The PDK used here is IHP SG13G2 with a modified .lib file: the timing, capacitance and power values were changed, while the .lef, .gds and wire RC files are unchanged. All results below are for the modified .lib, and differ from what the original PDK gives.

==> config.mk <==
export PLATFORM = ihp-sg13g2
export DESIGN_NAME = bottom_mux
export DESIGN_NICKNAME = d
export VERILOG_FILES = /design/src/rtl/bottom_mux.sv
export SDC_FILE = /design/constraint.sdc
export NUM_CORES = 1
export LEC_CHECK = 0
export BUFFER_PORTS_ARGS = -buffer_cell sg13g2_buf_2
export CAP_MARGIN = 20
export CORE_AREA = 22 22 85 88
export DETAILED_ROUTE_END_ITERATION = 12
export DIE_AREA = 0 0 107 110
export LIB_FILES = /design/modified/sg13g2_stdcell_typ_1p20V_25C.lib
export SLEW_MARGIN = 20
export SYNTH_ARGS = -nofsm -noshare
export SYNTH_HDL_FRONTEND = slang
export SYNTH_SLANG_ARGS = --single-unit
==> constraint.sdc <==
create_clock -name clk -period 0.9 [get_ports clk]
set_input_delay 0.09 -clock clk [delete_from_list [all_inputs] [get_ports clk]]
set_output_delay 0.09 -clock clk [all_outputs]
set_load 0.01 [all_outputs]
==> src/rtl/bottom_mux.sv <==
`default_nettype none
// ============================================================================
//  Module   : bottom_mux
//  Purpose  : 2-to-1 word multiplexer (MIPS write-register index select,
//             rt vs rd). Combinational result y plus a registered copy y_q
//             with load enable and a valid flag for pipelined consumers.
//  Options  : BOTTOM_MUX_SEL_COUNT_EN adds sel_b_count, a saturating count
//             of enabled loads that picked input b.
//  Revision : 1.0  initial release
// ============================================================================
module bottom_mux #(
  parameter int unsigned          WIDTH   = 5,
  parameter logic [WIDTH-1:0]     RST_VAL = '0
) (
  input  logic             clk,
  input  logic             rst,
  input  logic [WIDTH-1:0] a,
  input  logic [WIDTH-1:0] b,
  input  logic             sel,
  input  logic             en,
`ifdef BOTTOM_MUX_SEL_COUNT_EN
  output logic [15:0]      sel_b_count,
`endif
  output logic [WIDTH-1:0] y,
  output logic [WIDTH-1:0] y_q,
  output logic             q_valid
);

  logic [WIDTH-1:0] y_q_d;
  logic [WIDTH-1:0] y_q_q;
  logic             q_valid_d;
  logic             q_valid_q;

  // Combinational select; an unknown sel merges a and b bitwise in simulation.
  always_comb begin
    y = sel ? b : a;
  end

  // Next-state for the registered copy: load on en, otherwise hold.
  always_comb begin
    y_q_d     = y_q_q;
    q_valid_d = q_valid_q;
    if (en) begin
      y_q_d     = y;
      q_valid_d = 1'b1;
    end
  end

  // Registered copy; reset takes priority over the load enable.
  always_ff @(posedge clk) begin
    if (rst) begin
      y_q_q     <= RST_VAL;
      q_valid_q <= 1'b0;
    end else begin
      y_q_q     <= y_q_d;
      q_valid_q <= q_valid_d;
    end
  end

  assign y_q     = y_q_q;
  assign q_valid = q_valid_q;

`ifdef BOTTOM_MUX_SEL_COUNT_EN
  logic [15:0] sel_b_count_d;
  logic [15:0] sel_b_count_q;

  // Count enabled loads that chose b; an unknown sel is not treated as b.
  always_comb begin
    sel_b_count_d = sel_b_count_q;
    if (en && (sel == 1'b1) && (sel_b_count_q != 16'hFFFF)) begin
      sel_b_count_d = sel_b_count_q + 16'd1;
    end
  end

  // Counter state, cleared by reset, saturating at all-ones.
  always_ff @(posedge clk) begin
    if (rst) begin
      sel_b_count_q <= 16'd0;
    end else begin
      sel_b_count_q <= sel_b_count_d;
    end
  end

  assign sel_b_count = sel_b_count_q;
`else
  // Selection counter not built in this configuration.
`endif

endmodule
`default_nettype wire

==> ihp-sg13g2_excerpts/config.mk <==
# Excerpt of ihp-sg13g2/config.mk
# The design's config.mk overrides what is set with ?=.
export DONT_USE_CELLS += \
sg13g2_lgcp_1 \
sg13g2_sighold \
sg13g2_slgcp_1 \
sg13g2_dfrbp_2
export IO_PLACER_V ?= Metal2
export IO_PLACER_H ?= Metal3
export MIN_ROUTING_LAYER    ?= Metal2
export MAX_ROUTING_LAYER    ?= Metal5
==> ihp-sg13g2_excerpts/tech.lef <==
# Excerpt of ihp-sg13g2/lef/sg13g2_tech.lef
LAYER Metal2
  TYPE ROUTING ;
  DIRECTION VERTICAL ;
  PITCH 0.48 ;
  WIDTH 0.20 ;
END Metal2
LAYER Metal3
  TYPE ROUTING ;
  DIRECTION HORIZONTAL ;
  PITCH 0.42 ;
  WIDTH 0.20 ;
END Metal3
LAYER Metal4
  TYPE ROUTING ;
  DIRECTION VERTICAL ;
  PITCH 0.48 ;
  WIDTH 0.20 ;
END Metal4
LAYER Metal5
  TYPE ROUTING ;
  DIRECTION HORIZONTAL ;
  PITCH 0.42 ;
  WIDTH 0.20 ;
END Metal5
# Excerpt of ihp-sg13g2/lef/sg13g2_stdcell.lef
SITE CoreSite
  CLASS CORE ;
  SIZE 0.48 BY 3.78 ;
END CoreSite
==> ihp-sg13g2_excerpts/setRC.tcl <==
# Excerpt of ihp-sg13g2/setRC.tcl
# kohm/um and pF/um, for estimates until the routed wires are extracted.
set_layer_rc -layer Metal2 -resistance 2.53519E-03 -capacitance 1.69121E-04
set_layer_rc -layer Metal3 -resistance 1.54329E-03 -capacitance 1.82832E-04
set_layer_rc -layer Metal4 -resistance 6.31424E-04 -capacitance 1.66454E-04
set_layer_rc -layer Metal5 -resistance 6.84051E-04 -capacitance 8.57431E-05
set_wire_rc -signal -resistance 2.07259E-03 -capacitance 1.73072E-04
set_wire_rc -clock -resistance 2.48603E-03 -capacitance 1.44812E-04
==> ihp-sg13g2_excerpts/modified/cells.lib <==
/* modified .lib: these are not the original PDK's values */
/* Excerpt of the modified library that the flow read. Cells: for some kinds of gate, the type with
   the most total area after synthesis (run 1). It also covers part of the worst setup path after
   layout (run 1). Delay tables are given for some arcs of that path, cut to the rows and columns
   near its slews and loads. The other tables are samples, cut to their first index points. Other
   cells, attributes and tables are omitted. */
/* /design/modified/sg13g2_stdcell_typ_1p20V_25C.lib (modified) */
library (sg13g2_stdcell_typ_1p20V_25C) {
  delay_model : table_lookup;
  capacitive_load_unit (1,pf);
  leakage_power_unit : "1pW";
  time_unit : "1ns";
  voltage_unit : "1V";
  input_threshold_pct_fall : 50;
  input_threshold_pct_rise : 50;
  nom_voltage : 1.2;
  output_threshold_pct_fall : 50;
  output_threshold_pct_rise : 50;
  slew_lower_threshold_pct_fall : 20;
  slew_lower_threshold_pct_rise : 20;
  slew_upper_threshold_pct_fall : 80;
  slew_upper_threshold_pct_rise : 80;
  power_lut_template (POWER_7x7ds1) {
    variable_1 : input_transition_time;
    variable_2 : total_output_net_capacitance;
  }
  lu_table_template (TIMING_DELAY_7x7ds1) {
    variable_1 : input_net_transition;
    variable_2 : total_output_net_capacitance;
  }
  power_lut_template (passive_POWER_7x1ds1) {
    variable_1 : input_transition_time;
  }
  cell (sg13g2_buf_8) {
    area : 23.5872;
    cell_leakage_power : 443.322;
    pin (X) {
      direction : "output";
      function : "A";
      max_capacitance : 2.4;
      timing () {
        related_pin : "A";
        timing_sense : positive_unate;
        timing_type : combinational;
        cell_rise (TIMING_DELAY_7x7ds1) {
          index_1 ("0.0186, 0.0966, 0.174");
          index_2 ("0.001, 0.1872");
          values ( \
            "0.0463724, 0.10683", \
            "0.0777532, 0.139187", \
            "0.0981691, 0.161232" \
          );
        }
      }
    }
    pin (A) {
      direction : "input";
      capacitance : 0.00702394;
    }
  }
  cell (sg13g2_dfrbpq_1) {
    area : 48.9888;
    cell_leakage_power : 469.675;
    pin (Q) {
      direction : "output";
      function : "IQ";
      max_capacitance : 0.3;
      timing () {
        related_pin : "CLK";
        timing_sense : non_unate;
        timing_type : rising_edge;
        cell_rise (TIMING_DELAY_7x7ds1) {
          index_1 ("0.0186, 0.0966");
          index_2 ("0.001, 0.0234");
          values ( \
            "0.243847, 0.345627", \
            "0.302457, 0.405135" \
          );
        }
      }
    }
    pin (CLK) {
      direction : "input";
      capacitance : 0.00207726;
      internal_power () {
        rise_power (passive_POWER_7x1ds1) {
          index_1 ("0.0186, 0.0966, 0.174");
          values ( \
            "0.00994212, 0.00959445, 0.00961821" \
          );
        }
      }
    }
    pin (D) {
      direction : "input";
      capacitance : 0.00106471;
    }
    pin (RESET_B) {
      direction : "input";
      capacitance : 0.00381499;
    }
    ff (IQ,IQN) {
      clear : "RESET_B'";
      clocked_on : "CLK";
      next_state : "D";
    }
  }
  cell (sg13g2_mux2_1) {
    area : 18.144;
    cell_leakage_power : 221.705;
    pin (X) {
      direction : "output";
      function : "(!S*A0)+(S*A1)";
      max_capacitance : 0.3;
      timing () {
        related_pin : "A0";
        timing_sense : positive_unate;
        timing_type : combinational;
        cell_rise (TIMING_DELAY_7x7ds1) {
          index_1 ("0.0186, 0.0966, 0.174");
          index_2 ("0.001, 0.0234");
          values ( \
            "0.0645429, 0.122237", \
            "0.0935559, 0.151521", \
            "0.113299, 0.171994" \
          );
        }
      }
      internal_power () {
        related_pin : "S";
        rise_power (POWER_7x7ds1) {
          index_1 ("0.0186, 0.0966, 0.174");
          index_2 ("0.001, 0.0234, 0.039");
          values ( \
            "0.0056276, 0.00586357, 0.00588062", \
            "0.00557097, 0.00579497, 0.00583118", \
            "0.00555162, 0.00573173, 0.00576992" \
          );
        }
      }
    }
    pin (A0) {
      direction : "input";
      capacitance : 0.00291958;
    }
    pin (A1) {
      direction : "input";
      capacitance : 0.00302884;
    }
    pin (S) {
      direction : "input";
      capacitance : 0.00530283;
    }
  }
  cell (sg13g2_nor2b_1) {
    area : 9.072;
    cell_leakage_power : 125.048;
    pin (Y) {
      direction : "output";
      function : "!(A+!B_N)";
      max_capacitance : 0.3;
      timing () {
        related_pin : "B_N";
        timing_sense : positive_unate;
        timing_type : combinational;
        cell_rise (TIMING_DELAY_7x7ds1) {
          index_1 ("0.0186, 0.0966, 0.174");
          index_2 ("0.001, 0.0234, 0.039");
          values ( \
            "0.0596692, 0.168655, 0.243185", \
            "0.0875061, 0.196698, 0.271456", \
            "0.105401, 0.214743, 0.289474" \
          );
        }
      }
      internal_power () {
        related_pin : "B_N";
        rise_power (POWER_7x7ds1) {
          index_1 ("0.0186, 0.0966");
          index_2 ("0.001, 0.0234");
          values ( \
            "0.00309975, 0.00321857", \
            "0.00302897, 0.00318106" \
          );
        }
      }
    }
    pin (A) {
      direction : "input";
      capacitance : 0.00339124;
    }
    pin (B_N) {
      direction : "input";
      capacitance : 0.00262848;
    }
  }
  cell (sg13g2_tiehi) {
    area : 7.2576;
    cell_leakage_power : 58.0661;
    pin (L_HI) {
      direction : "output";
      function : "1";
    }
  }
}
The following results are with the modified .lib, not the original.
After elaboration in Yosys (flattened, before gate mapping)
Index checks and enable logic that the tools add are counted.
- mux-type cells: 1
- operators with widths (operator ; number):
    two-way mux 5 bit ; 1
- register bits: 6
- bits of input ports: 14
- output and inout bits: 11
- logic and storage cells: 3

Longest topological paths before layout
Gate-level depths: netlist (run 1).
- depth in word-level cells: 1
- depth in mapped cells: 4
- depth with buffers taken out: 3

Worst setup path before layout (run 1)
No wires, ideal clock.
- kind: register to register
- start point: register y_q[0] (netlist name)
- end point: register y_q_q[0], in the netlist y_q[0]
- setup time: 182 ps
- arrival time: 445 ps
- required time: 718 ps
- slack: 273 ps
- stages on the path, launching flop included: 3
- path buffers: 0
- period minus slack after synthesis: 627 ps
- path through: dfrbpq_1 mux2_1 nor2b_1
- RTL lines (what ; line ; source):
    end signal, assigned ; 55 ; y_q_q <= y_q_d;
    end, declared ; 30 ; logic [WIDTH-1:0] y_q_q;

Use of the excerpt's cells after synthesis (run 1)
- cells by type (library cell ; number ; area of all instances (µm²)):
    dfrbpq_1 ; 6 ; 293.9
    mux2_1 ; 10 ; 181.4
    nor2b_1 ; 5 ; 45.4
    buf_8 ; 1 ; 23.6
    tiehi ; 1 ; 7.3
    types not in the excerpt (2) ; 3 ; 21.8
    total ; 26 ; 573.4

Slew, load and delay along the final worst setup path (run 1)
With extracted wires. A load is pins plus wire; the timer also models wire resistance, so a delay can differ from the table's value at that load.
- kind: register to register
- clock arrival at the launching flip-flop: 0.1078 ns
- arc by arc (library cell ; timing arc ; transitions ; wire delay to the input (ns) ; input slew (ns) ; output load (pF) ; arc delay (ns) ; output arrival (ns)):
    dfrbpq_1 ; CLK->Q ; rise->rise ; 0.0000 ; 0.0254 ; 0.0085 ; 0.2830 ; 0.3908
    mux2_1 ; A0->X ; rise->rise ; 0.0001 ; 0.0692 ; 0.0036 ; 0.0901 ; 0.4810
    nor2b_1 ; B_N->Y ; rise->rise ; 0.0000 ; 0.0286 ; 0.0017 ; 0.0665 ; 0.5475
- arrival time: 0.5475 ns
- required time: 0.8275 ns
- slack: 0.2800 ns

The following results are with the modified .lib, not the original.
==> results of run 1 <==
==> metrics by stage <==
stage	hold WS, ns	worst slack [ns]	power [mW]	instances
5_1_grt	0.130	0.222	0.584	56
2_1_floorplan	0.158	0.273	0.397	31
4_1_cts	0.133	0.268	0.563	56
6_report	0.129	0.280	0.559	56
3_3_place_gp	0.255	0.243	0.446	53
3_5_place_dp	0.253	0.228	0.447	53
==> worst max path at each step <==
stage | from | end | cells past startpoint
2_1_floorplan | y_q[0]$_SDFFE_PP0P_ | y_q[0]$_SDFFE_PP0P_ | 2
3_3_place_gp | sel | y_q[0]$_SDFFE_PP0P_ | 4
3_5_place_dp | sel | y_q[3]$_SDFFE_PP0P_ | 4
4_1_cts | y_q[3]$_SDFFE_PP0P_ | y_q[3]$_SDFFE_PP0P_ | 2
5_1_grt | y_q[0]$_SDFFE_PP0P_ | y_q[0]$_SDFFE_PP0P_ | 2
6_report | y_q[3]$_SDFFE_PP0P_ | y_q[3]$_SDFFE_PP0P_ | 2
==> Yosys cell counts <==
library cell / number / area (um^2)
buf_1: 1 / 7.26
buf_8: 1 / 23.6
dfrbpq_1: 6 / 294
mux2_1: 10 / 181
nor2_1: 2 / 14.5
nor2b_1: 5 / 45.4
tiehi: 1 / 7.26
==> kinds of logic (layout without fill, tap and decap cells) <==
logic type | count (synthesis) | count (layout) | share of synthesized area (%)
flops | 6 | 6 | 51.3
mux | 10 | 10 | 31.6
other cells | 1 | 6 | 1.27
simple gates | 7 | 7 | 10.4
buf+inv | 2 | 27 | 5.38
==> final cells by class <==
type / count / share of cell area, %
tie: 6 / 5.29
multi-input combinational: 17 / 29.3
sequential: 6 / 35.7
clock buffer: 3 / 3.30
timing repair buffer: 24 / 26.4
==> worst reg2reg max path: cells and delay by family (launching register included) <==
family / cells / stage delay, ns
flops: 1 / 0.28
mux: 1 / 0.09
simple gates: 1 / 0.07
==> per-layer routing <==
layer | routed length [um] | track usage (%) | part of all wire, %
Metal2 | 971 | 5.23 | 62
Metal3 | 596 | 2.90 | 38
Metal4 | 0 | 0 | 0
Metal5 | 0 | 0 | 0
==> sequential cells by signal, indices dropped and copies added, names as in the netlist <==
| name | flops |
|---|---|
| q_valid | 1 |
| y_q | 5 |
==> power by group <==
| part | total [mW] | internal [mW] | switching (mW) |
|---|---|---|---|
| clock network | 0.118 | 0.0691 | 0.0487 |
| registers | 0.347 | 0.343 | 0.00460 |
| logic | 0.0938 | 0.0533 | 0.0405 |
| total | 0.559 | 0.465 | 0.0938 |
==> flow_summary.ini, run 1 <==
[timing]
fmax_mhz = 1610
drv_slew = 0
clock_skew_ns = 0
rsz0062_at_grt = no
relSlewSlack_pct = 97.2
layout_min_cycle_time_ns = 0.620
worstMarginPinSlew_ns = 0.0708
setup_viol = 0
fin_tns_setup_ns = 0
hold_violations = 0
drv_fanout = 0
finalCritPeriodShare_pct = 68.9

[routing]
drt-total-wl_um = 1570
viasPerCell = 4.04
drc = 0
dr.pass1.iters = 3
drt_iter0_markers = 7
vias = 226
ant_nets = 0
avgRoutedWirePerCell_um = 28.0

[die]
dieHeight_um = 110
core-area_um2 = 4040
io_pins = 25
dieArea_um2 = 11800
tap_cells = 0
die_x_um = 107
rows = 17
initial_core_util_pct = 14.2

[worst_setup_path]
path_buf_inv = 0
cp_slowest_cell = dfrbpq_1
crit_required_ns = 0.83
cpPeakStageDelay_ns = 0.28
critPathKind = reg -> reg
r2r_cells = 2
endpoint_kind = flip-flop
critical_path.cell_chain = mux2_1 -> nor2b_1
r2r-start = y_q[3]$_SDFFE_PP0P_
r2r_slack_ns = 0.28
start_kind = flip-flop
crit_family = flip-flops
r2r-end = y_q[3]$_SDFFE_PP0P_
worstPathMaxFanout = 2
crit_arrival_ns = 0.55

[cells_and_area]
area_growth_pct = 43.7
final_cell_mix = buf_2, mux2_1, dfrbpq_1, tiehi, nor2b_1
mostFrequentLayoutCell = buf_2
final_core_util_pct = 20.4
regArea_um2 = 294
multi_input_area_um2 = 241
drive_above_1_share_pct = 48.2
nNetsFinal = 72
fillers = 307
finalInstanceArea_um2 = 824
diodes = 0

[global_route]
grt_max_degree = 7
grt_usage_pct = 1.97
antenna_found_initial = 0
grt_pass1_wl_um = 2090
grt_pass1_vias = 250
grt-ovfl-total = 0

[pwr]
p_leak_nw = 200
peakVddDrop_mv = 2.21
power_density_nw_per_um2 = 679

[place]
post_dp_cell_area_um2 = 797
gp_congestion = 0.495
port_buffers = 24

[cts]
clock_latency_ns = 0.11
cts_buffers = 3
hold_buffers = 0
htree_levels = 1
clk_pin_slew_ns = 0.03
post_cts_resized = 0
root_buffer = buf_2
clock_path_buffers = 2
cts_tree = done
cts_setup_buffers = 0
clock_sinks = 6

[flow_run]
maxCapViolCount = 0

[yosys]
syn_area_um2 = 573
synth_warnings = 1
ys_seq_elements = 6
synthCells = 26
synth_area_per_cell_um2 = 22.1
seq_area_frac_synth_pct = 51.3
synthDistinctLibCells = 7

[min_path]
min_from = rst
whs_endpoint = y_q[0]$_SDFFE_PP0P_
worst_hold_path_type = in -> reg
hold_depth = 2

[run_status]
status = complete, no violations
Note: power is estimated with default switching activity, not from simulation.
==> run 2, diff against run 1 <==
ABC_AREA = 1   (was unset)
clock period = 0.8 ns   (was 0.9 ns; I/O delays follow)
The following results are with the modified .lib, not the original.
==> run 2 against run 1 <==
  * Via count rose by 48%
  * Utilization rose by 3.5 points
  * Design area rose by 17%
  * Largest cell class is now multi-input gates
  * Largest power group unchanged
==> flow_summary.ini, run 2 <==
[die]
rows = 17
tap_cells = 0
io_pins = 25
initial_core_util_pct = 17.9
dieHeight_um = 110
die_x_um = 107
core-area_um2 = 4040
dieArea_um2 = 11800

[timing]
rsz0062_at_grt = no
drv_slew = 0
clock_skew_ns = 0
setup_viol = 0
worstMarginPinSlew_ns = 0.0843
fin_tns_setup_ns = 0
layout_min_cycle_time_ns = 0.649
drv_fanout = 0
fmax_mhz = 1540
finalCritPeriodShare_pct = 81.2
relSlewSlack_pct = 96.6
hold_violations = 0

[worst_setup_path]
worstPathMaxFanout = 2
r2r_slack_ns = 0.15
endpoint_kind = flip-flop
critPathKind = reg -> reg
start_kind = flip-flop
crit_required_ns = 0.74
crit_arrival_ns = 0.59

[place]
dp_hpwl_um = 1550
port_buffers = 24
gp_congestion = 0.522

[routing]
vias = 334
drt_iter0_markers = 13
drc = 0
wl_metal3_um = 880
dr.pass1.iters = 2
ant_nets = 0
viasPerCell = 4.28
avgRoutedWirePerCell_um = 22.4
drt-total-wl_um = 1750
dr_wl_metal4_um = 0
drt-metal2-wl_um = 870

[cts]
htree_levels = 1
cts_buffers = 3
clock_latency_ns = 0.11
cts_setup_buffers = 0
root_buffer = buf_2
clock_sinks = 6
hold_buffers = 0
clock_path_buffers = 2
clk_pin_slew_ns = 0.03
post_cts_resized = 0
cts_tree = done

[yosys]
muxShareOfSynthArea_pct = 0
synth_flop_cell = dfrbpq_1
seq_area_frac_synth_pct = 40.6
ys_seq_elements = 6
synth.top_cell.area_share_pct = 40.6
syn_area_um2 = 724
synth_compound_area_share_pct = 0
synth_comb_area_leader = simple AND/OR/NAND/NOR gates
synthSimpleGateAreaFrac_pct = 49.6
synthCells = 46
synth-xor-area-share_pct = 0
synth.area.top_cells = dfrbpq_1, nor2b_2, nor2_1
synth_area_per_cell_um2 = 15.7
yosysMostFrequentCell = nor2_1
synthDistinctLibCells = 7
yosysTopAreaCell = dfrbpq_1
synth_top_cells_by_count = nor2_1, nor2_2, nor2b_2, dfrbpq_1
synth_warnings = 1

[run_status]
status = complete, no violations

[cells_and_area]
area_growth_pct = 33.6
fillers = 303
regArea_um2 = 294
multi_input_area_um2 = 359
nNetsFinal = 94
largest_register_ffs = 5
drive_above_1_share_pct = 61.5
diodes = 0
mostFrequentLayoutCell = buf_2
final_core_util_pct = 23.9
final_cell_mix = buf_2, nor2_1, nor2_2, nor2b_2

[pwr]
p_clk_share_pct = 20.8
p_leak_nw = 192
switching_share_pct = 20.6
peakVddDrop_mv = 2.87
intPower_uw = 530
power_density_nw_per_um2 = 690
seq_power_share_pct = 58.9
combPwrFrac_pct = 20.3
p_sw_uw = 137

[flow_run]
maxCapViolCount = 0

[global_route]
grt-ovfl-total = 0
grt_max_degree = 8
antenna_found_initial = 0
grt_pass1_vias = 385
grt_pass1_wl_um = 2570
grt_usage_pct = 2.19

[min_path]
worst_hold_path_type = in -> reg
==> run 2: changes by cell type after synthesis <==
cell | before | now
buf_1 | 1 | 0
buf_16 | 0 | 1
buf_8 | 1 | 0
inv_8 | 0 | 1
mux2_1 | 10 | 0
nor2_1 | 2 | 17
nor2_2 | 0 | 10
nor2b_1 | 5 | 0
nor2b_2 | 0 | 10
==> run 2: layer usage <==
metal,up-vias,global-route usage (%),share of wire (%)
Metal5,-,0,0
Metal3,0,3.95,50
Metal1,200,-,-
Metal4,0,0,0
Metal2,134,4.90,50
==> run 2: area by class of cell <==
type	count	area share [%]
Clock buffer	3	2.81
Inverter	1	1.88
Multi-Input combinational cell	37	37.1
Sequential cell	6	30.4
Tie cell	6	4.50
Timing Repair Buffer	25	23.3
==> run 2: kinds of logic after synthesis <==
logic type	Yosys count
other	1
AND/OR/NAND/NOR	37
flip-flops	6
buffers and inverters	2
==> run 2: per-stage QoR <==
step	power [mW]	instances	worst slack, ns	hold slack (ns)	cell area (um^2)
2_1_floorplan	0.471	51	0.174	0.151	760
3_3_place_gp	0.533	75	0.185	0.249	940
3_5_place_dp	0.536	75	0.164	0.253	940
4_1_cts	0.675	78	0.147	0.127	967
5_1_grt	0.704	78	0.102	0.121	967
6_report	0.667	78	0.151	0.127	967
==> run 2: critical path: stages (launching register included) <==
cell and delay [ns]:
dfrbpq_1 0.30, nor2_1 0.04, nor2_1 0.05, nor2b_2 0.08
==> run 2: power groups by stage <==
stage               logic (mW)  clock network, mW  registers [mW]
finish                   0.136              0.138           0.393
global route             0.151              0.159           0.394
CTS                      0.140              0.142           0.393
detailed placement       0.139                  0           0.396
global placement         0.137                  0           0.396
floorplan               0.0716                  0           0.400
==> run 2: path summary, 6_finish.rpt <==
check / start / end / depth (start not counted)
min reg2reg: q_valid$_SDFFE_PP0P_ / q_valid$_SDFFE_PP0P_ / 2
max: y_q[3]$_SDFFE_PP0P_ / y_q[3]$_SDFFE_PP0P_ / 3
min: rst / q_valid$_SDFFE_PP0P_ / 2
max reg2reg: y_q[3]$_SDFFE_PP0P_ / y_q[3]$_SDFFE_PP0P_ / 3
